File: config.mk
export PLATFORM = asap7
export DESIGN_NAME = btn_load_capture
export DESIGN_NICKNAME = d
export VERILOG_FILES = /design/src/rtl/btn_load_capture.sv
export SDC_FILE = /design/constraint.sdc
export NUM_CORES = 1
export LEC_CHECK = 0
export BUFFER_PORTS_ARGS = -buffer_cell BUFx2_ASAP7_75t_R
export CORE_UTILIZATION = 25
export CORNER = TC
export CTS_BUF_LIST = BUFx8_ASAP7_75t_R
export DETAILED_ROUTE_END_ITERATION = 10
export GPL_TIMING_DRIVEN = 0
export REMOVE_ABC_BUFFERS = 1
export SKIP_CTS_REPAIR_TIMING = 1
export SLEW_MARGIN = 20
export SYNTH_ARGS = -nofsm -noshare
export SYNTH_HDL_FRONTEND = slang
export SYNTH_SLANG_ARGS = --single-unit
File: constraint.sdc
# times in ps, capacitances in fF
create_clock -name clk -period 360 [get_ports clk]
set_clock_uncertainty 5 [all_clocks]
set_input_delay 36 -clock clk [delete_from_list [all_inputs] [get_ports clk]]
set_output_delay 36 -clock clk [all_outputs]
set_load 3 [all_outputs]
File: src/rtl/btn_load_capture.sv
// rtl/btn_load_capture.sv - load button debounce and switch capture into a one-entry holding buffer
module btn_load_capture #(
    parameter int DEBOUNCE_COUNT = 1000000,
    parameter int CNT_W          = 20
) (
    input  logic       clk,
    input  logic       rst,
    input  logic       btn_n,
    input  logic [3:0] sw,
    input  logic       take,
    output logic       load_valid,
    output logic [3:0] load_data,
    output logic       btn_level,
    output logic       press_pulse,
    output logic       overrun
);

    localparam logic [CNT_W-1:0] CNT_LAST = CNT_W'(DEBOUNCE_COUNT - 1);

    logic             btn_m;
    logic             btn_s;
    logic [3:0]       sw_m;
    logic [3:0]       sw_s;
    logic [CNT_W-1:0] cnt;

    logic pressed_s;
    logic differ;
    logic flip;
    logic rise;

    always_ff @(posedge clk or posedge rst) begin
        if (rst) begin
            btn_m <= 1'b1;
            btn_s <= 1'b1;
            sw_m  <= 4'h0;
            sw_s  <= 4'h0;
        end else begin
            btn_m <= btn_n;
            btn_s <= btn_m;
            sw_m  <= sw;
            sw_s  <= sw_m;
        end
    end

    assign pressed_s = ~btn_s;
    assign differ    = (pressed_s != btn_level);
    assign flip      = differ && (cnt == CNT_LAST);
    assign rise      = flip && pressed_s;

    // Any cycle of agreement restarts the count, so bounces never accumulate
    always_ff @(posedge clk or posedge rst) begin
        if (rst) begin
            cnt       <= '0;
            btn_level <= 1'b0;
        end else if (!differ) begin
            cnt <= '0;
        end else if (flip) begin
            cnt       <= '0;
            btn_level <= pressed_s;
        end else begin
            cnt <= cnt + 1'b1;
        end
    end

    // A capture wins over a same-cycle take; overrun only when an unconsumed value is lost
    always_ff @(posedge clk or posedge rst) begin
        if (rst) begin
            load_valid  <= 1'b0;
            load_data   <= 4'h0;
            press_pulse <= 1'b0;
            overrun     <= 1'b0;
        end else begin
            press_pulse <= rise;
            overrun     <= rise && load_valid && !take;
            if (rise) begin
                load_valid <= 1'b1;
                load_data  <= sw_s;
            end else if (take && load_valid) begin
                load_valid <= 1'b0;
            end
        end
    end

endmodule

==> results of run 1 <==
-- worst max-delay path: stages (launching register included) --
cell and delay, ps:
DFFASRHQNx1 76, OR5x1 72, NOR2x1 32, AND5x1 57, OA21x2 29
-- per-stage QoR --
step | total power [mW] | util [%]
3_5_place_dp | 0.0950 | 30.1
3_3_place_gp | 0.0937 | 29.8
2_1_floorplan | 0.0913 | -
5_1_grt | 0.200 | 31.8
4_1_cts | 0.193 | 31.2
6_report | 0.193 | 31.8
-- registers in the layout (all words and copies together) (netlist names) --
name and cells:
btn_s 1, press_pulse 1, sw_s 4, btn_m 1
load_data 4, overrun 1, cnt 20, sw_m 4
btn_level 1, load_valid 1
-- metal layers --
layer | up-vias | track usage (%) | part of all wire, %
M7 | - | 0 | 0
M6 | 0 | 0 | 0
M5 | 0 | 1.38 | 3.3
M4 | 14 | 1.02 | 8.7
M3 | 71 | 6.18 | 47
M2 | 908 | 8.43 | 40
M1 | 640 | - | -
-- final cells by class --
type	instances	area [um^2]	share of cell area, %
timing repair buffer	24	2.00	6.17
clock buffer	6	1.05	3.24
inverter	26	1.15	3.56
sequential	38	14.4	44.5
tie	38	1.66	5.13
tap	74	2.16	6.66
clock inverter	1	0.0729	0.225
multi-input combinational	92	9.90	30.6
-- kinds of logic after synthesis --
group                     share of synthesized area, %
and+or+nand+nor                                   24.9
DFF                                               54.7
buffers and inverters                             7.48
AOI/OAI and AO/OA                                 8.42
xor gates and xnor gates                          4.27
other                                            0.166
-- synthesized netlist by cell type --
cell | number | share of area, %
OR2x4 | 2 | 0.89
TIEHIx1 | 1 | 0.17
XNOR2x2 | 4 | 2.4
OR3x1 | 6 | 2.0
BUFx6f | 2 | 1.1
OR2x2 | 6 | 2.0
AND2x2 | 7 | 2.3
AND3x1 | 11 | 3.7
NOR3x1 | 2 | 1.2
DFFASRHQNx1 | 38 | 55
OR4x1 | 3 | 1.2
INVx1 | 26 | 4.3
XOR2x2 | 3 | 1.8
OR5x2 | 3 | 1.5
NAND2x1 | 7 | 2.3
OR5x1 | 6 | 2.7
OA211x2 | 3 | 1.3
OR4x2 | 1 | 0.44
NOR2x1 | 3 | 1.0
OA31x2 | 1 | 0.83
AND4x1 | 4 | 1.6
OAI21x1 | 8 | 3.5
OA21x2 | 7 | 2.7
BUFx3 | 2 | 0.66
AND5x1 | 5 | 2.2
BUFx2 | 5 | 1.4
-- power by group through the flow --
| stage | Sequential (mW) | Clock (mW) | Combinational (mW) |
|---|---|---|---|
| 3_5_place_dp | 0.0830 | 0 | 0.0119 |
| 2_1_floorplan | 0.0828 | 0 | 0.00851 |
| 4_1_cts | 0.0812 | 0.100 | 0.0120 |
| 6_report | 0.0812 | 0.0983 | 0.0133 |
| 3_3_place_gp | 0.0830 | 0 | 0.0107 |
| 5_1_grt | 0.0813 | 0.104 | 0.0143 |
-- path summary, 6_finish.rpt --
path / depth (start not counted) / slack, ps / endpoint
min: 2 / 2 / sw_m[0]
min reg2reg: 1 / 41 / sw_s[0]
max: 4 / 69 / load_data[3]
max reg2reg: 4 / 69 / load_data[3]
min in group asynchronous: 3 / 13 / cnt[3]
max in group asynchronous: 4 / 264 / btn_s
==> run summary, run 1 <==
Worst Max-Slew Pin Slew: 74.4 ps
#FFs+latches synth: 38
Num CTS Buffers: 5
Synthesized area: 26.3 um^2
Setup crit start: cnt[0]
Vias: 1633
Final Max Tran Viols: 0
DP Worst Slack: 70.3 ps
DR pass1 iterations: 4
Sequential area share after synthesis: 54.7%
WL final: 390 um
Hold Crit Start: sw[0]
CP Class: flip-flop to flip-flop
R2r startpoint: cnt[0]
Slew headroom: 76.8%
Fraction of layout cells with a size suffix above 1: 30.7%
GRT overflow: 0
Final period utilization: 80.8%
Synth cell types: 26
Sw Share: 26.2%
Pwr Density: 5950 nW/um^2
Status: finished clean
Internal power: 0.142 mW
WL/cell: 1.30 um
Sw power: 0.0506 mW
CTS max path bufs: 2
Fillers: 477
Sequential share of power: 42.1%
Antenna fix cells: 0
Die area: 150 um^2
Mapped Avg Cell Area: 0.159 um^2
Clock share of power: 51.0%
Final min period: 291 ps
Final setup fails: 0
Endpoints failing hold: 0
Worst Path Max Fanout: 8
Syn-to-layout area delta: 23.1%
Clk slew on worst S/H paths: 15 ps
Placed insts: 284
Die outline height: 12.3 um
Min Hold Slack: 1.76 ps
Leakage: 21.7 nW
Core area: 102 um^2
Tot GR Track Use: 3.45%
Port Buffer Count: 15
Yosys synthesis warning count: 1
DR DRC count: 0
Die X: 12.3 um
Final std cells w/o fill: 299
Required time worst endpoint: 385 ps
TritonCTS clock tree: built
DP Area: 30.7 um^2
Detailed Route Iter0 Violations: 62
Setup TNS: 0 ps
Starting Density: 25.8%
Number of global-route vias before repair: 1497
Net count, final: 233
Achievable Freq: 3440 MHz
Leading cell types in the layout, fill and taps excluded: 38 x DFFASRHQNx1, 38 x TIEHIx1, 25 x INVx1
First-pass GRT wire length: 677 um
CTS H-tree depth: 2
Routed wl M3: 185 um
M2 wire length: 157 um
Post-route worst setup slack: 69.2 ps
Max-cap viol count: 0
Routed Antenna Nets: 0
Clk sinks: 38
Placer Congestion: 0.531
Largest net degree at the start of global routing: 26
DP HPWL: 292 um
Hold Crit Class: input pin to flip-flop
RSZ-0062 raised after global routing: false
Post-Layout Inst Area: 32.4 um^2
Startpoint type of the worst setup path: flip-flop
CP endpoint kind: flip-flop
Logic pwr share: 6.9%
Worst EP arrival: 316 ps
Num rows: 37
M4 wire len: 34 um
Clock root buffer: BUFx8
Io pins: 16
Vias/cell: 5.46
Skew-Pair Late Insertion Delay: 47 ps
Maximum VDD drop: 2.11 mV
Cells after synthesis: 166
(Power assumes the default switching activity.)
==> inputs of run 2 (changes only) <==
==> constraint.sdc (replaced) <==
# times in ps, capacitances in fF
create_clock -name clk -period 300 [get_ports clk]
set_clock_uncertainty 5 [all_clocks]
set_input_delay 30 -clock clk [delete_from_list [all_inputs] [get_ports clk]]
set_output_delay 30 -clock clk [all_outputs]
set_load 3 [all_outputs]
==> run 2 against run 1 <==
  * Final area rose by 0.72%
  * Global-route usage did not move
  * Die area did not move
  * Routed wire length did not move
  * Critical path type unchanged
  * Critical endpoint unchanged
==> run summary, run 2 (synthesis gave the netlist of run 1 again) <==
Worst Path Max Fanout: 8
Max-cap viol count: 0
Starting Density: 25.8%
Status: finished clean
Detailed Route Iter0 Violations: 67
CP endpoint kind: flip-flop
Core area: 102 um^2
DP HPWL: 292 um
Die X: 12.3 um
Die area: 150 um^2
Post-Layout Inst Area: 32.6 um^2
Achievable Freq: 3510 MHz
Clock root buffer: BUFx8
Worst EP arrival: 310 ps
Area taken by multi-input logic gates: 9.91 um^2
Clk sinks: 38
Tot GR Track Use: 3.45%
Maximum VDD drop: 2.54 mV
Slew headroom: 76.8%
Placer Congestion: 0.531
Io pins: 16
Net count, final: 236
Leading cell types in the layout, fill and taps excluded: 38 x DFFASRHQNx1, 38 x TIEHIx1, 26 x BUFx2
Fraction of layout cells with a size suffix above 1: 32.0%
Skew-Pair Late Insertion Delay: 47 ps
WL final: 390 um
Max reg flops: 20
Hold Crit Class: input pin to asynchronous set/reset pin
DP Area: 30.7 um^2
CTS max path bufs: 2
CP Class: flip-flop to flip-flop
Startpoint type of the worst setup path: flip-flop
Number of global-route vias before repair: 1497
Final period utilization: 95.1%
TritonCTS clock tree: built
RSZ-0062 raised after global routing: false
Worst Max-Slew Pin Slew: 74.2 ps
Final min period: 285 ps
Leakage: 22.0 nW
Routed Antenna Nets: 0
WL/cell: 1.29 um
Fillers: 476
Largest reg by FF count: cnt
Pwr Density: 7130 nW/um^2
Seq. cell area: 14.4 um^2
Num rows: 37
Syn-to-layout area delta: 24.0%
Final setup fails: 0
DR DRC count: 0
Final Max Tran Viols: 0
Vias/cell: 5.39
Vias: 1627
Largest net degree at the start of global routing: 26
Port Buffer Count: 15
Setup TNS: 0 ps
First-pass GRT wire length: 677 um
GRT overflow: 0
Endpoints failing hold: 0
Antenna fix cells: 0
Required time worst endpoint: 325 ps
DR pass1 iterations: 4
Die outline height: 12.3 um
Num CTS Buffers: 5
CTS H-tree depth: 2
Clk slew on worst S/H paths: 15 ps
## run 2: cell types whose count changed in the layout (fill, tap and decap cells not counted)
cell   change
BUFx2      +3
OR5x1      -1
OR5x2      +1
## run 2: per-stage QoR
| step | instances | setup slack (ps) | hold WS [ps] | util (%) | total power [mW] |
|---|---|---|---|---|---|
| 2_1_floorplan | 194 | 32.3 | 14.6 | - | 0.110 |
| 3_3_place_gp | 283 | 13.4 | 30.4 | 29.8 | 0.112 |
| 3_5_place_dp | 284 | 10.3 | 30.5 | 30.1 | 0.114 |
| 4_1_cts | 291 | 8.09 | -21.8 | 31.2 | 0.232 |
| 5_1_grt | 302 | 5.24 | 6.00 | 32.0 | 0.240 |
| 6_report | 302 | 14.8 | 6.65 | 32.0 | 0.232 |
## run 2: worst max-delay path: stages, from the launching register on
cell and delay (ps):
DFFASRHQNx1 76, OR5x2 72, NOR2x1 28, AND5x1 56
OA21x2 29
## run 2: final timing paths
check,slack [ps],end,cells past startpoint,startpoint
max in group asynchronous,210,btn_s,4,rst
max,15,load_data[3],4,cnt[0]
min reg2reg,41,sw_s[0],1,sw_m[0]
max reg2reg,15,load_data[3],4,cnt[0]
min in group clk,11,load_valid,3,take
min,7,cnt[3],3,rst
## run 2: power by group
group,internal [mW],switching [mW]
sequential,0.0952,0.00219
combinational,0.00681,0.00980
clock,0.0691,0.0493
## run 2: layer usage
metal	vias up	routed length, um	global-route usage, %
M1	646	-	-
M2	895	160	8.43
M3	72	181	6.18
M4	14	33	1.02
M5	0	13	1.38
M6	0	0	0
M7	-	0	0
## run 2: final cells by class
cell class | count | area share (%)
clock buffer | 6 | 3.22
clock inverter | 1 | 0.223
inverter | 26 | 3.53
multi-input combinational | 92 | 30.4
sequential | 38 | 44.1
tap | 74 | 6.61
tie | 38 | 5.09
timing repair buffer | 27 | 6.79
==> inputs of run 3 (changes only) <==
--- a/config.mk
+++ b/config.mk
@@ -11,7 +11,6 @@
 export CTS_BUF_LIST = BUFx8_ASAP7_75t_R
 export DETAILED_ROUTE_END_ITERATION = 10
 export GPL_TIMING_DRIVEN = 0
-export REMOVE_ABC_BUFFERS = 1
 export SKIP_CTS_REPAIR_TIMING = 1
 export SLEW_MARGIN = 20
 export SYNTH_ARGS = -nofsm -noshare
==> run 3 against run 2 <==
  * Maximum frequency rose by 0.17%
  * Combinational power barely moved
  * Total power fell by 0.43%
  * Global-route usage rose by 0.11 points
  * Critical path type unchanged
  * Critical path depth rose by 2
  * Setup slack improved by 0.47 ps
  * Routed wire length rose by 7.9%
==> run summary, run 3 (synthesis gave the netlist of run 1 again) <==
Final Max Tran Viols: 0
Placer Congestion: 0.554
Worst R2R Path Depth: 6
M2 wire length: 182 um
R2r startpoint: cnt[0]
CP endpoint kind: flip-flop
Flop2flop setup slack: 15 ps
Required time worst endpoint: 337 ps
Critical path buffers and inverters: 2
Min Hold Slack: 9.04 ps
Status: finished clean
WL/cell: 1.35 um
Slowest CP cell: DFFASRHQNx1
Num CTS Buffers: 5
Number of global-route vias before repair: 1481
Die X: 12.3 um
Final setup fails: 0
Vias/cell: 5.37
Starting Density: 25.8%
Slew headroom: 70.2%
Setup TNS: 0 ps
Die outline height: 12.3 um
CTS H-tree depth: 2
Top delay family on crit path: flip-flops
Routed wl M3: 199 um
RSZ-0062 raised after global routing: false
M3 Resource Use GR: 6.28%
Clk sinks: 38
Port Buffer Count: 15
Worst Hold Path EP: load_valid
M4 wire len: 25 um
Core area: 102 um^2
Startpoint type of the worst setup path: flip-flop
Hold Crit Class: input pin to flip-flop
Largest reg by FF count: cnt
Final min period: 285 ps
Leakage: 23.7 nW
Worst Max-Slew Pin Slew: 95.3 ps
Largest stage delay on the critical path: 76 ps
Achievable Freq: 3510 MHz
Cell with the most instances on the worst path: BUFx6f
Detailed Route Iter0 Violations: 14
Die area: 150 um^2
Io pins: 16
Pwr Density: 6930 nW/um^2
Clock root buffer: BUFx8
TritonCTS clock tree: built
M4 Use GR: 1.26%
WL final: 421 um
DR pass1 iterations: 3
DP HPWL: 313 um
RR Endpoint: cnt[17]
Vias: 1675
Worst Path Max Fanout: 8
Leading cell types in the layout, fill and taps excluded: 38 x DFFASRHQNx1, 38 x TIEHIx1, 31 x BUFx2
First-pass GRT wire length: 690 um
CP Class: flip-flop to flip-flop
Max reg flops: 20
Num rows: 37
Antenna fix cells: 0
Routed Antenna Nets: 0
Maximum VDD drop: 2.74 mV
Fraction of layout cells with a size suffix above 1: 34.5%
Largest net degree at the start of global routing: 21
Hold path cells: 3
Net count, final: 245
DR DRC count: 0
CTS max path bufs: 2
Worst EP arrival: 322 ps
GRT overflow: 0
Fillers: 507
Endpoints failing hold: 0
Skew-Pair Late Insertion Delay: 49 ps
Syn-to-layout area delta: 26.9%
Final period utilization: 94.9%
Hold Crit Start: take
Clk slew on worst S/H paths: 16 ps
CP Cell Sequence: OR5x1 > BUFx6f > OR2x2 > BUFx6f > OA31x2 > OA211x2
M2 Track Usage GR: 8.67%
Top Usage Layer GRT: M2
Max-cap viol count: 0
Tot GR Track Use: 3.55%
==> run 3: layout make-up <==
class	count	area, um^2	share of cell area (%)
sequential	38	14.4	43.1
multi-input combinational	92	9.90	29.7
timing repair buffer	27	2.16	6.46
tap	74	2.16	6.46
tie	38	1.66	4.98
inverter	26	1.15	3.45
clock buffer	5	0.875	2.62
buffer	9	0.831	2.49
clock inverter	3	0.248	0.742
==> run 3: report_power, final <==
part / internal [mW] / total (mW) / switching, mW
clock: 0.0615 / 0.117 / 0.0559
combinational: 0.00672 / 0.0168 / 0.0100
sequential: 0.0950 / 0.0973 / 0.00223
total: 0.163 / 0.231 / 0.0682
==> run 3: how the worst max path moves through the flow <==
stage | startpoint | to | slack (ps) | cells past startpoint
2_1_floorplan | cnt[0] | cnt[17] | 32 | 6
3_5_place_dp | cnt[0] | cnt[18] | 18 | 6
3_3_place_gp | cnt[0] | cnt[18] | 20 | 6
4_1_cts | cnt[0] | cnt[18] | 15 | 6
6_report | cnt[0] | cnt[17] | 15 | 6
5_1_grt | cnt[0] | cnt[18] | 8 | 6
==> run 3: per-layer routing <==
layer,vias to the layer above,part of all wire [%]
M7,-,0
M6,0,0
M5,0,3.1
M4,14,5.9
M3,51,47
M2,945,43
M1,665,-
==> run 3: tightest hold or removal path: cells and delay by family <==
kind | cells | cell delay, ps
buffers and inverters | 1 | 14
AND/OR/NAND/NOR | 2 | 32
==> run 3: metrics by stage <==
step / total power [mW] / instances / utilization [%] / cell area [um^2] / setup WS [ps]
after floorplan: 0.110 / 203 / - / 27.9 / 32.1
after global placement: 0.113 / 292 / 30.6 / 31.2 / 20.2
after detailed placement: 0.114 / 293 / 30.9 / 31.5 / 17.7
after CTS: 0.231 / 301 / 32.0 / 32.6 / 15.1
after global routing: 0.238 / 312 / 32.7 / 33.4 / 8.24
final: 0.231 / 312 / 32.7 / 33.4 / 15.3
